<file path="config.mk">
export PLATFORM = ihp-sg13g2
export DESIGN_NAME = medidor_pulso
export DESIGN_NICKNAME = d
export VERILOG_FILES = /design/src/rtl/medidor_pkg.sv /design/src/rtl/sincronizador_flanco.sv /design/src/rtl/medidor_pulso.sv
export SDC_FILE = /design/constraint.sdc
export NUM_CORES = 1
export LEC_CHECK = 0
export BUFFER_PORTS_ARGS = -buffer_cell sg13g2_buf_4
export CORE_MARGIN = 22
export CORE_UTILIZATION = 45
export CTS_CLUSTER_SIZE = 4
export DETAILED_ROUTE_END_ITERATION = 8
export HOLD_SLACK_MARGIN = 0.12
export PLACE_DENSITY_LB_ADDON = 0.15
export SYNTH_ARGS = -nofsm -noshare
export SYNTH_HDL_FRONTEND = slang
export SYNTH_SLANG_ARGS = --single-unit
</file>
<file path="constraint.sdc">
create_clock -name Clk -period 1.6 [get_ports Clk]
set_clock_uncertainty 0.1 [all_clocks]
set_input_delay 0.4 -clock Clk [delete_from_list [all_inputs] [get_ports Clk]]
set_output_delay 0.4 -clock Clk [all_outputs]
set_load 0.005 [all_outputs]
</file>
<file path="src/rtl/medidor_pkg.sv">
// medidor_pkg: shared types and default sizes for the pulse-width meter.
// State encoding is fixed so it can be observed on a debug bus.
package medidor_pkg;

   typedef enum logic [1:0] {
      IDLE        = 2'd0,
      MEDIR       = 2'd1,
      ESPERA_BAJO = 2'd2
   } estado_t;

   localparam int ANCHO_W       = 18;
   localparam int SYNC_DEF      = 2;
   localparam int MIN_ANCHO_DEF = 2;

endpackage

</file>
<file path="src/rtl/sincronizador_flanco.sv">
// sincronizador_flanco: multi-flop synchroniser for an async input,
// preset to 1 on reset, with registered rise/fall detection.
module sincronizador_flanco
   import medidor_pkg::*;
#(
   parameter int SYNC = SYNC_DEF
) (
   input  logic Clk,
   input  logic Clr_n,
   input  logic Din,
   output logic ms,
   output logic sube,
   output logic baja
);

   logic [SYNC-1:0] sync_q;
   logic [SYNC-1:0] sync_d;
   logic            ms_raw;
   logic            ms_d_q;
   logic            ms_d_d;
   logic            sube_q;
   logic            sube_d;
   logic            baja_q;
   logic            baja_d;

   // ms is the delayed copy so it stays aligned with the registered edges
   always_comb begin
      sync_d = {sync_q[SYNC-2:0], Din};
      ms_raw = sync_q[SYNC-1];
      ms_d_d = ms_raw;
      sube_d = ms_raw & ~ms_d_q;
      baja_d = ~ms_raw & ms_d_q;
   end

   always_ff @(posedge Clk or negedge Clr_n) begin
      if (!Clr_n) begin
         sync_q <= '1;
         ms_d_q <= 1'b1;
         sube_q <= 1'b0;
         baja_q <= 1'b0;
      end else begin
         sync_q <= sync_d;
         ms_d_q <= ms_d_d;
         sube_q <= sube_d;
         baja_q <= baja_d;
      end
   end

   assign ms   = ms_d_q;
   assign sube = sube_q;
   assign baja = baja_q;

endmodule

</file>
<file path="src/rtl/medidor_pulso.sv">
// medidor_pulso: measures the high time of an async one-shot in Clk
// cycles, strobing Listo on a valid width and Glitch on a short one.
module medidor_pulso
   import medidor_pkg::*;
#(
   parameter int W         = ANCHO_W,
   parameter int SYNC      = SYNC_DEF,
   parameter int MIN_ANCHO = MIN_ANCHO_DEF
) (
   input  logic         Clk,
   input  logic         Clr_n,
   input  logic         Mi,
   input  logic         En,
   output logic [W-1:0] Ancho,
   output logic         Listo,
   output logic         Desborde,
   output logic         Glitch,
   output logic         Ocupado
);

   localparam logic [W-1:0] CNT_MAX = '1;
   localparam logic [W-1:0] CNT_UNO = W'(1);
   localparam logic [W-1:0] CNT_MIN = W'(MIN_ANCHO);

   logic ms;
   logic sube;
   logic baja;

   estado_t      estado_q;
   estado_t      estado_d;
   logic [W-1:0] cnt_q;
   logic [W-1:0] cnt_d;
   logic [W-1:0] ancho_q;
   logic [W-1:0] ancho_d;
   logic         listo_q;
   logic         listo_d;
   logic         desb_q;
   logic         desb_d;
   logic         glitch_q;
   logic         glitch_d;
   logic         ocup_q;
   logic         ocup_d;

   sincronizador_flanco #(
      .SYNC (SYNC)
   ) u_sinc (
      .Clk   (Clk),
      .Clr_n (Clr_n),
      .Din   (Mi),
      .ms    (ms),
      .sube  (sube),
      .baja  (baja)
   );

   always_comb begin
      estado_d = estado_q;
      cnt_d    = cnt_q;
      ancho_d  = ancho_q;
      listo_d  = 1'b0;
      desb_d   = desb_q;
      glitch_d = 1'b0;
      unique case (estado_q)
         IDLE: begin
            if (sube && En) begin
               cnt_d    = CNT_UNO;
               desb_d   = 1'b0;
               estado_d = MEDIR;
            end
         end
         MEDIR: begin
            if (baja) begin
               if (cnt_q >= CNT_MIN) begin
                  ancho_d = cnt_q;
                  listo_d = 1'b1;
               end else begin
                  glitch_d = 1'b1;
               end
               estado_d = IDLE;
            end else if (ms) begin
               // saturate instead of wrapping; report once, then wait low
               if (cnt_q != CNT_MAX) begin
                  cnt_d = cnt_q + CNT_UNO;
               end else begin
                  ancho_d  = CNT_MAX;
                  desb_d   = 1'b1;
                  listo_d  = 1'b1;
                  estado_d = ESPERA_BAJO;
               end
            end
         end
         ESPERA_BAJO: begin
            if (baja) begin
               estado_d = IDLE;
            end
         end
         default: begin
            estado_d = IDLE;
         end
      endcase
      ocup_d = (estado_d != IDLE);
   end

   always_ff @(posedge Clk or negedge Clr_n) begin
      if (!Clr_n) begin
         estado_q <= IDLE;
         cnt_q    <= '0;
         ancho_q  <= '0;
         listo_q  <= 1'b0;
         desb_q   <= 1'b0;
         glitch_q <= 1'b0;
         ocup_q   <= 1'b0;
      end else begin
         estado_q <= estado_d;
         cnt_q    <= cnt_d;
         ancho_q  <= ancho_d;
         listo_q  <= listo_d;
         desb_q   <= desb_d;
         glitch_q <= glitch_d;
         ocup_q   <= ocup_d;
      end
   end

   assign Ancho    = ancho_q;
   assign Listo    = listo_q;
   assign Desborde = desb_q;
   assign Glitch   = glitch_q;
   assign Ocupado  = ocup_q;

endmodule

</file>
<file path="ihp-sg13g2_excerpts/config.mk">
# Some lines of ihp-sg13g2/config.mk
# A value set with ?= is a default, which the design's own settings replace.
export DONT_USE_CELLS += \
sg13g2_lgcp_1 \
sg13g2_sighold \
sg13g2_slgcp_1 \
sg13g2_dfrbp_2
export IO_PLACER_V ?= Metal2
export IO_PLACER_H ?= Metal3
export CORE_MARGIN ?= 17.5
export PLACE_DENSITY ?= 0.65
export MIN_ROUTING_LAYER    ?= Metal2
export MAX_ROUTING_LAYER    ?= Metal5
</file>
<file path="ihp-sg13g2_excerpts/tech.lef">
# Some lines of ihp-sg13g2/lef/sg13g2_tech.lef
LAYER Metal2
  TYPE ROUTING ;
  DIRECTION VERTICAL ;
  PITCH 0.48 ;
  WIDTH 0.20 ;
END Metal2
LAYER Metal3
  TYPE ROUTING ;
  DIRECTION HORIZONTAL ;
  PITCH 0.42 ;
  WIDTH 0.20 ;
END Metal3
LAYER Metal4
  TYPE ROUTING ;
  DIRECTION VERTICAL ;
  PITCH 0.48 ;
  WIDTH 0.20 ;
END Metal4
LAYER Metal5
  TYPE ROUTING ;
  DIRECTION HORIZONTAL ;
  PITCH 0.42 ;
  WIDTH 0.20 ;
END Metal5
# Some lines of ihp-sg13g2/lef/sg13g2_stdcell.lef
SITE CoreSite
  CLASS CORE ;
  SIZE 0.48 BY 3.78 ;
END CoreSite
</file>
<file path="ihp-sg13g2_excerpts/setRC.tcl">
# Some lines of ihp-sg13g2/setRC.tcl
# kohm/um and pF/um, for estimates until the routed wires are extracted.
set_layer_rc -layer Metal2 -resistance 2.53519E-03 -capacitance 1.69121E-04
set_layer_rc -layer Metal3 -resistance 1.54329E-03 -capacitance 1.82832E-04
set_layer_rc -layer Metal4 -resistance 6.31424E-04 -capacitance 1.66454E-04
set_layer_rc -layer Metal5 -resistance 6.84051E-04 -capacitance 8.57431E-05
set_wire_rc -signal -resistance 2.07259E-03 -capacitance 1.73072E-04
set_wire_rc -clock -resistance 2.48603E-03 -capacitance 1.44812E-04
</file>
<file path="ihp-sg13g2_excerpts/cells.lib">
/* Excerpt of the cell library that the flow read, with its values unchanged. It holds, for a
   selection of cell families, the type with the most total area after synthesis. It also covers
   part of the worst setup path after synthesis. Delay tables are given for some arcs of that path.
   Further tables are examples, with their first few index points only. Everything else is left out.
   */
/* ihp-sg13g2/lib/sg13g2_stdcell_typ_1p20V_25C.lib */
library (sg13g2_stdcell_typ_1p20V_25C) {
  delay_model : table_lookup;
  capacitive_load_unit (1,pf);
  leakage_power_unit : "1pW";
  time_unit : "1ns";
  voltage_unit : "1V";
  input_threshold_pct_fall : 50;
  input_threshold_pct_rise : 50;
  nom_temperature : 25;
  nom_voltage : 1.2;
  output_threshold_pct_fall : 50;
  output_threshold_pct_rise : 50;
  slew_lower_threshold_pct_fall : 20;
  slew_lower_threshold_pct_rise : 20;
  slew_upper_threshold_pct_fall : 80;
  slew_upper_threshold_pct_rise : 80;
  operating_conditions (sg13g2_stdcell_typ_1p20V_25C) {
    process : 1;
    temperature : 25;
    voltage : 1.2;
  }
  power_lut_template (POWER_7x7ds1) {
    variable_1 : input_transition_time;
    variable_2 : total_output_net_capacitance;
  }
  lu_table_template (TIMING_DELAY_7x7ds1) {
    variable_1 : input_net_transition;
    variable_2 : total_output_net_capacitance;
  }
  power_lut_template (passive_POWER_7x1ds1) {
    variable_1 : input_transition_time;
  }
  cell (sg13g2_a22oi_1) {
    area : 10.8486;
    cell_leakage_power : 138.865;
    pin (Y) {
      direction : "output";
      function : "!((A1*A2)+(B1*B2))";
    }
    pin (A1) {
      direction : "input";
      capacitance : 0.00310361;
      rise_capacitance : 0.00308057;
      fall_capacitance : 0.00312665;
    }
    pin (A2) {
      direction : "input";
      capacitance : 0.00309569;
      rise_capacitance : 0.00314706;
      fall_capacitance : 0.00304433;
    }
    pin (B1) {
      direction : "input";
      capacitance : 0.00303787;
      rise_capacitance : 0.00317505;
      fall_capacitance : 0.0029007;
    }
    pin (B2) {
      direction : "input";
      capacitance : 0.00301539;
      rise_capacitance : 0.00307879;
      fall_capacitance : 0.002952;
    }
  }
  cell (sg13g2_buf_4) {
    area : 14.5152;
    pin (X) {
      direction : "output";
      function : "A";
      timing () {
        related_pin : "A";
        timing_sense : positive_unate;
        timing_type : combinational;
        cell_fall (TIMING_DELAY_7x7ds1) {
          index_1 ("0.0186, 0.0966, 0.174, 0.3294, 0.6408, 1.263, 2.5074");
          index_2 ("0.001, 0.0936, 0.156, 0.2592, 0.432, 0.72, 1.2");
          values ( \
            "0.0624446, 0.126646, 0.162059, 0.219971, 0.3164, 0.47678, 0.744084", \
            "0.0998451, 0.165055, 0.200625, 0.258456, 0.354944, 0.515315, 0.782426", \
            "0.124525, 0.191821, 0.227359, 0.285247, 0.381483, 0.541902, 0.809068", \
            "0.159644, 0.231784, 0.267445, 0.325087, 0.421314, 0.581694, 0.848629", \
            "0.206049, 0.287523, 0.324136, 0.381138, 0.476863, 0.636349, 0.903047", \
            "0.260422, 0.356317, 0.393672, 0.451581, 0.546171, 0.704788, 0.970741", \
            "0.316414, 0.433542, 0.476436, 0.536923, 0.632485, 0.792146, 1.05667" \
          );
        }
      }
    }
    pin (A) {
      direction : "input";
      capacitance : 0.00370215;
      rise_capacitance : 0.0038592;
      fall_capacitance : 0.00354511;
    }
  }
  cell (sg13g2_dfrbpq_1) {
    area : 48.9888;
    cell_leakage_power : 510.516;
    pin (Q) {
      direction : "output";
      function : "IQ";
    }
    pin (CLK) {
      direction : "input";
      capacitance : 0.00276968;
      rise_capacitance : 0.00296935;
      fall_capacitance : 0.00253673;
      internal_power () {
        rise_power (passive_POWER_7x1ds1) {
          index_1 ("0.0186, 0.0966, 0.174");
          values ( \
            "0.0110468, 0.0106605, 0.0106869" \
          );
        }
      }
    }
    pin (D) {
      direction : "input";
      capacitance : 0.00141962;
      rise_capacitance : 0.00140953;
      fall_capacitance : 0.00142972;
    }
    pin (RESET_B) {
      direction : "input";
      capacitance : 0.00508666;
      rise_capacitance : 0.00509659;
      fall_capacitance : 0.00507838;
    }
    ff (IQ,IQN) {
      clear : "RESET_B'";
      clocked_on : "CLK";
      next_state : "D";
    }
  }
  cell (sg13g2_inv_1) {
    area : 5.4432;
    cell_leakage_power : 63.0032;
    pin (Y) {
      direction : "output";
      function : "!(A)";
      internal_power () {
        related_pin : "A";
        rise_power (POWER_7x7ds1) {
          index_1 ("0.0186, 0.0966, 0.174");
          index_2 ("0.001, 0.0234");
          values ( \
            "0.00151837, 0.00195253", \
            "0.00151792, 0.00171085", \
            "0.0017014, 0.00165515" \
          );
        }
      }
    }
    pin (A) {
      direction : "input";
      capacitance : 0.00286745;
      rise_capacitance : 0.0029192;
      fall_capacitance : 0.00281571;
    }
  }
  cell (sg13g2_nor2_1) {
    area : 7.2576;
    cell_leakage_power : 82.9235;
    pin (Y) {
      direction : "output";
      function : "!(A+B)";
    }
    pin (A) {
      direction : "input";
      capacitance : 0.00304068;
      rise_capacitance : 0.00301218;
      fall_capacitance : 0.00306918;
    }
    pin (B) {
      direction : "input";
      capacitance : 0.00291906;
      rise_capacitance : 0.00299277;
      fall_capacitance : 0.00284534;
    }
  }
  cell (sg13g2_o21ai_1) {
    area : 9.072;
    pin (Y) {
      direction : "output";
      function : "!((A1+A2)*B1)";
      timing () {
        related_pin : "A2";
        timing_sense : negative_unate;
        timing_type : combinational;
        cell_fall (TIMING_DELAY_7x7ds1) {
          index_1 ("0.0186, 0.0966, 0.174, 0.3294, 0.6408, 1.263, 2.5074");
          index_2 ("0.001, 0.0234, 0.039, 0.0648, 0.108, 0.18, 0.3");
          values ( \
            "0.0393224, 0.133673, 0.19786, 0.304057, 0.481726, 0.777599, 1.27088", \
            "0.0625656, 0.168741, 0.233757, 0.340186, 0.518086, 0.81456, 1.30742", \
            "0.0752713, 0.197652, 0.26575, 0.373535, 0.551716, 0.848064, 1.34173", \
            "0.0903018, 0.244209, 0.320506, 0.435625, 0.617644, 0.914489, 1.40805", \
            "0.105905, 0.314431, 0.408094, 0.540585, 0.739224, 1.04678, 1.54334", \
            "0.119384, 0.412472, 0.536391, 0.703169, 0.938571, 1.28172, 1.80436", \
            "0.127418, 0.532428, 0.707497, 0.935265, 1.23622, 1.65535, 2.25106" \
          );
        }
      }
    }
    pin (A1) {
      direction : "input";
      capacitance : 0.00337155;
      rise_capacitance : 0.00346418;
      fall_capacitance : 0.00327892;
    }
    pin (A2) {
      direction : "input";
      capacitance : 0.0033406;
      rise_capacitance : 0.00352754;
      fall_capacitance : 0.00315366;
    }
    pin (B1) {
      direction : "input";
      capacitance : 0.00320963;
      rise_capacitance : 0.00329962;
      fall_capacitance : 0.00311964;
    }
  }
  cell (sg13g2_xnor2_1) {
    area : 14.5152;
    cell_leakage_power : 194.767;
    pin (Y) {
      direction : "output";
      function : "!(A^B)";
    }
    pin (A) {
      direction : "input";
      capacitance : 0.00562179;
      rise_capacitance : 0.00565498;
      fall_capacitance : 0.0055886;
    }
    pin (B) {
      direction : "input";
      capacitance : 0.00508831;
      rise_capacitance : 0.00510961;
      fall_capacitance : 0.00506701;
    }
  }
}
</file>
# [After elaboration in Yosys (flattened, before gate mapping)]
# Cells that the tools add are included.
[word_totals] wordCells=63 output_inout_bits=22 reg_bits=47 in_bits=4
[op_classes] mux=28 n_lt_le_gt_ge=1 n_eq_ne=10 n_bitwise=4 addsub=1 reduce_logical=8
[op_table] cell="18-bit two-way mux" n=8
[op_table] cell="18-bit one-hot mux with 2 select lines" n=1
[op_table] cell="18-bit by 1-bit adder with 18-bit output, second input constant" n=1
[op_table] cell="18-bit by 2-bit >= comparator with 1-bit output, second input constant" n=1
[op_table] cell="18-bit != test, second input constant" n=1
[op_table] cell="1-bit two-way mux" n=12
[op_table] cell="2-bit two-way mux" n=5
[op_table] cell="2-bit != test, second input constant" n=5
[op_table] cell="5-bit AND reduction" n=2
[op_table] cell="2-bit one-hot mux with 3 select lines" n=1
[op_table] cell="2-bit nonzero test" n=3
[op_table] cell="2-bit by 1-bit != test with 1-bit output, second input constant" n=2
[op_table] cell="4-bit AND reduction" n=1
[op_table] cell="1-bit bitwise AND" n=2
[op_table] cell="2-bit by 1-bit == test with 1-bit output, second input constant" n=1
[op_table] cell="2-bit == test, second input constant" n=1
[op_table] cell="2-bit logical NOT" n=1
[op_table] cell="1-bit inverter" n=2
[op_table] cell="1-bit one-hot mux with 2 select lines" n=1
[op_table] cell="1-bit logical AND" n=1

# [Depth between registers and ports, before layout]
[logic_depth] ltp_word=6 depth_mapped=8 mapped_depth_nobuf=5

# [By module]
# From an unflattened synthesis, not the netlist that was laid out.
[unflattened] cells_unflattened=224 area_unflattened_um2=3922.1
[by_module_without_submodules] module="medidor_pulso" seq_area_each_um2=2057.5 cells_per_inst=215 area_per_inst_um2=3640.8 instances=1
[by_module_without_submodules] module="sincronizador_flanco" seq_area_each_um2=244.9 cells_per_inst=9 area_per_inst_um2=281.2 instances=1

# [Worst setup path before layout]
# OpenSTA, ideal clock, no wires.
[synth_path] path_type="reg-to-reg" startpoint="reg cnt_q[0]" endpoint="reg ancho_q[10] (netlist: Ancho[10])" setup_ps=130 n_path_buf=3 stages_incl_launch_ff=9 slack_ps=161 arrival_ps=1209 synth_period_minus_slack_ps=1439 cell_sequence="dfrbpq_1 -> and4_1 -> buf_8 -> nand4_1 -> nor3_2 -> o21ai_1 -> buf_4 -> buf_8 -> a22oi_1"
[synth_via] elab_chain_len=3 word_cells_on_any_way=5 cone_classes="order compare (1); eq/ne (3); reduce/logical (1)"
[synth_rtl] element="start: declaration" line_no="medidor_pulso.sv:31" source="logic [W-1:0] cnt_q;"
[synth_rtl] element="start signal: assignment" line_no="medidor_pulso.sv:114" source="cnt_q <= cnt_d;"
[synth_rtl] element="18-bit by 2-bit >= comparator with 1-bit output / 18-bit != test (equally long branches)" line_no="medidor_pulso.sv:72, medidor_pulso.sv:81"
[synth_rtl] element="2-bit != test (no line) / 2-bit by 1-bit != test with 1-bit output (equally long branches)"
[synth_rtl] element="4-bit AND reduction (no line) *"
[synth_rtl] element="end signal: assignment" line_no="medidor_pulso.sv:115" source="ancho_q <= ancho_d;"
[synth_rtl] element="end: declaration" line_no="medidor_pulso.sv:33" source="logic [W-1:0] ancho_q;"
# Every way passes the cells marked *; elsewhere a longest branch is shown, timed or not.
# A chain may end at the register's enable or synchronous reset.

# [Final worst setup path]
[layout_path] startpoint="reg cnt_q[10]" endpoint="reg cnt_q[16]"
[layout_via] elab_chain_len=5 word_cells_on_any_way=8 cone_classes="add/sub (1); eq/ne (2); mux (4); reduce/logical (1)"
[layout_rtl] element="18-bit by 1-bit adder with 18-bit output" line_no="medidor_pulso.sv:82" source="cnt_d = cnt_q + CNT_UNO;"
[layout_rtl] element="18-bit two-way mux" line_no="medidor_pulso.sv:81" source="if (cnt_q != CNT_MAX) begin"
[layout_rtl] element="18-bit two-way mux" line_no="medidor_pulso.sv:79" source="end else if (ms) begin"
[layout_rtl] element="18-bit two-way mux" line_no="medidor_pulso.sv:71" source="if (baja) begin"
[layout_rtl] element="18-bit one-hot mux with 2 select lines" line_no="medidor_pulso.sv:62" source="unique case (estado_q)"
# Parallel ways exist; a longest one is shown, timed or not. The select of a mux whose other input is x is not followed.

# [The excerpt's cells in the synthesized netlist]
[synth_cell_usage] lib_cell="dfrbpq_1" n=47 total_area_um2=2302.5
[synth_cell_usage] lib_cell="inv_1" n=39 total_area_um2=212.3
[synth_cell_usage] lib_cell="a22oi_1" n=19 total_area_um2=206.1
[synth_cell_usage] lib_cell="nor2_1" n=20 total_area_um2=145.2
[synth_cell_usage] lib_cell="xnor2_1" n=7 total_area_um2=101.6
[synth_cell_usage] lib_cell="o21ai_1" n=11 total_area_um2=99.8
[synth_cell_usage] lib_cell="buf_4" n=1 total_area_um2=14.5
[synth_cell_usage] lib_cell="types not in the excerpt (19)" n=75 total_area_um2=800.2
[synth_cell_usage] lib_cell="all cells" n=219 total_area_um2=3882.1

# [Cell delays on the worst setup path before layout]
# OpenSTA, ideal clock, no wires.
[synth_path_start] path_type="reg-to-reg" launch_clock_arrival_ns=0.0000
[synth_path_arcs] lib_cell="dfrbpq_1" pins="CLK to Q" edges="rise to rise" input_slew_ns=0.0000 output_load_pF=0.0239 cell_delay_ns=0.2138
[synth_path_arcs] lib_cell="and4_1" pins="B to X" edges="rise to rise" input_slew_ns=0.1050 output_load_pF=0.0087 cell_delay_ns=0.1884
[synth_path_arcs] lib_cell="buf_8" pins="A to X" edges="rise to rise" input_slew_ns=0.0613 output_load_pF=0.0181 cell_delay_ns=0.0833
[synth_path_arcs] lib_cell="nand4_1" pins="B to Y" edges="rise to fall" input_slew_ns=0.0246 output_load_pF=0.0207 cell_delay_ns=0.2300
[synth_path_arcs] lib_cell="nor3_2" pins="B to Y" edges="fall to rise" input_slew_ns=0.2594 output_load_pF=0.0101 cell_delay_ns=0.1610
[synth_path_arcs] lib_cell="o21ai_1" pins="A2 to Y" edges="rise to fall" input_slew_ns=0.1251 output_load_pF=0.0036 cell_delay_ns=0.0800
[synth_path_arcs] lib_cell="buf_4" pins="A to X" edges="fall to fall" input_slew_ns=0.0481 output_load_pF=0.0358 cell_delay_ns=0.1009
[synth_path_arcs] lib_cell="buf_8" pins="A to X" edges="fall to fall" input_slew_ns=0.0425 output_load_pF=0.0302 cell_delay_ns=0.0848
[synth_path_arcs] lib_cell="a22oi_1" pins="A2 to Y" edges="fall to rise" input_slew_ns=0.0276 output_load_pF=0.0014 cell_delay_ns=0.0673
[synth_capture] arrival_ns=1.2094 required_time_ns=1.3700 slack_ns=0.1607

==> impl_results.md <==
* Outcome: complete, no violations
* Tmin final at around 1500 ps
* Die width at 137 um
* Reg2reg start: cnt_q[10]
* Yosys top cell by area: dfrbpq_1
* DPL Wire Length at about 5000 um
* Synth Register Bits at between 40 and 50
* Share of cells above drive strength 1 at 14.7%
* Antenna violations before repair at 0
* Remaining DRCs at 0
* R2R setup slack at 130 ps
* Crit-path slowest cell: nor4_1
* Fmax achieved at 680 MHz
* Fin crit share at 91.9%
* Unrepaired setup endpoints after global routing: no
* Worst Hold Depth at 1
* Max-fanout violation count at 0
* Die ar. at 18,700 um^2
* VDD IR max at 5.27 mV
* Tapcells at 0
* Core area at ~8400 um^2
* Drt wl/cell at 23.6 um
* TritonCTS clock tree: done
* Post-Syn Area at just under 4000 um^2
* Max stage delay on crit path at ~270 ps
* Die H at 137 um
* Clock Tree Buf Depth at 2
* Port bufs at 25
* Hold Path Origin: u_sinc.sync_q[1]
* Worst r2r path cells at 6
* CP Data Required Time at approximately 1600 ps
* Initial DRT Pass Iterations at 4
* CP Class: reg -> reg
* Placed cell area at 4380 um^2
* Worst-Skew Late Latency at ~230 ps
* Crit-path cells: and4_1, nand4_1, buf_1, nor4_1, and3_1, nor3_1
* Max_cap viols at 0
* Endpoints failing setup at 0
* CTS root buffer: buf_4
* Worst slew pin tran at around 290 ps
* Vias per inst at roughly 6.1
* Post-Synthesis Cells at 219
* Worst-path clk slew at 50 ps
* Setup_tns at 0 ps
* Antenna violation net count after detailed routing at 0
* Worst Path Buf+Inv at 1
* Startpoint types: flop
* Leakage at 261 nW
* Worst r2r dst: cnt_q[16]
* Clock sinks at 47
* Nets@finish at 283
* Synth Warn # at 1
* Core Rows at 24
* Hold path endpoint: u_sinc.sube
* Register area share after synthesis at 59.3%
* Vias at 1,695
* H-tree Lvls at 3
* CTS Buf Count at 9
* First-pass GRT wire length at 10,700 um
* Metal4 WL at 103 um
* GRT Util Overall at under 10%
* HP Class: reg -> reg
* Most common flop cell mapped by yosys: dfrbpq_1
* ANT cells at 0
* Total grt overflow at 0
* Post-CTS Resized at 0
* Crit-path leading delay family: simple AND/OR/NAND/NOR gates
* CP Capture Type: flop
* Post-synth cell types at 26
* Largest net degree at the start of global routing at 9
* Syn avg cell area at ~18 um^2
* Relative slew slack at around 90%
* Final instance area at about 4600 um^2
* Syn Nets at roughly 220
* Fin. max-slew vios at 0
* Layout area overhead at 17.6%
* Metal2 wire length at 3280 um
* Global placer's final weighted congestion at 0.484
* Area fraction of the dominant cell type after synthesis at 59.3%
* CP Max Fanout at 5
* Pwr dens at between 600 and 700 nW/um^2
* Vias in the first global route at 1,734
* Initial DRC count at 50
* Fin. Hold Viols at 0
* DR top layer: Metal4
* Post-Route WL at 6560 um
* Ports at 26
* Critical path arrival at about 1500 ps
* Initial core utilization at 46.2%
* Final Power at between 2 and 3 mW
* Top cells by area, synth: dfrbpq_1, inv_1, a22oi_1
* WL Metal3 at 3180 um
-- placed cells by master (no fill, tap or decap), drive strengths merged, types with 2 or more instances in the layout --
cell,Yosys,layout
a21oi,11,11
a22oi,19,19
and2,5,5
and3,3,3
and4,4,4
buf,7,63
dfrbpq,47,47
dlygate4sd3,0,2
inv,39,40
mux2,2,2
nand2,4,4
nand2b,2,2
nand3,8,8
nand3b,2,2
nand4,8,8
nor2,20,20
nor2b,4,4
nor3,5,5
nor4,9,9
o21ai,11,11
xnor2,7,7
-- Yosys cell counts (5+ instances only) --
cell      count
a22oi_1      19
nor2_1       20
a21oi_1      11
inv_1        39
nand4_1       8
xnor2_1       7
and2_1        5
nand3_1       8
o21ai_1      11
nor4_1        9
dfrbpq_1     47
-- registers in the layout, indices dropped and copies added (netlist names), 2 cells and up --
| name | count |
|---|---|
| estado_q | 2 |
| cnt_q | 18 |
| Ancho | 18 |
| u_sinc.sync_q | 2 |
-- worst max-delay path by stage --
stage,endpoint,cells past startpoint,from
after global placement,Ancho[4],6,cnt_q[10]
after CTS,Ancho[8],6,cnt_q[10]
after detailed placement,Ancho[4],6,cnt_q[10]
after global routing,cnt_q[2],7,cnt_q[3]
final,cnt_q[16],6,cnt_q[10]
after floorplan,Ancho[10],8,cnt_q[0]
-- timing repair --
action,in CTS,in global routing
endpoints found under the hold margin,2,0
hold buffers,2,0
setup buffers,0,1
setup endpoints to repair,0,16
-- kinds of logic (layout without fill, tap and decap cells) --
group                     Yosys count  after routing  share of synthesized area [%]
and+or+nand+nor                    76             76                           18.9
DFF                                47             47                           59.3
buffers and inverters              46            105                           7.81
AOI/OAI and AO/OA                  41             41                           10.5
xor gates and xnor gates            7              7                           2.62
muxes                               2              2                          0.935
-- layer usage --
layer   global-route usage [%]  up-vias
Metal5                       0        -
Metal4                       0        0
Metal3                    8.62       21
Metal2                    12.2      769
Metal1                       -      905
-- report_power, final --
part / switching, mW / internal (mW)
logic: 0.193 / 0.293
registers: 0.0844 / 1.90
clock network: 0.243 / 0.208
-- cell type report --
type	instances	area, um^2
fillers	482	3840
flip-flops and latches	47	2300
multi-input cells	126	1280
repair buffers	56	639
inverters	39	212
clock buffers	9	131
clock inverters	1	5.44
-- metrics by stage --
step           setup slack (ps)  hold WS [ps]  util (%)  instances
6_report                    130           150      54.3        278
3_3_place_gp                170          84.7      52.2        265
4_1_cts                    97.8           153      54.2        277
5_1_grt                    18.6           160      54.3        278
2_1_floorplan               161          83.6         -        219
3_5_place_dp                110          86.3      52.2        265
No activity file was read; power rests on OpenSTA's default activity.
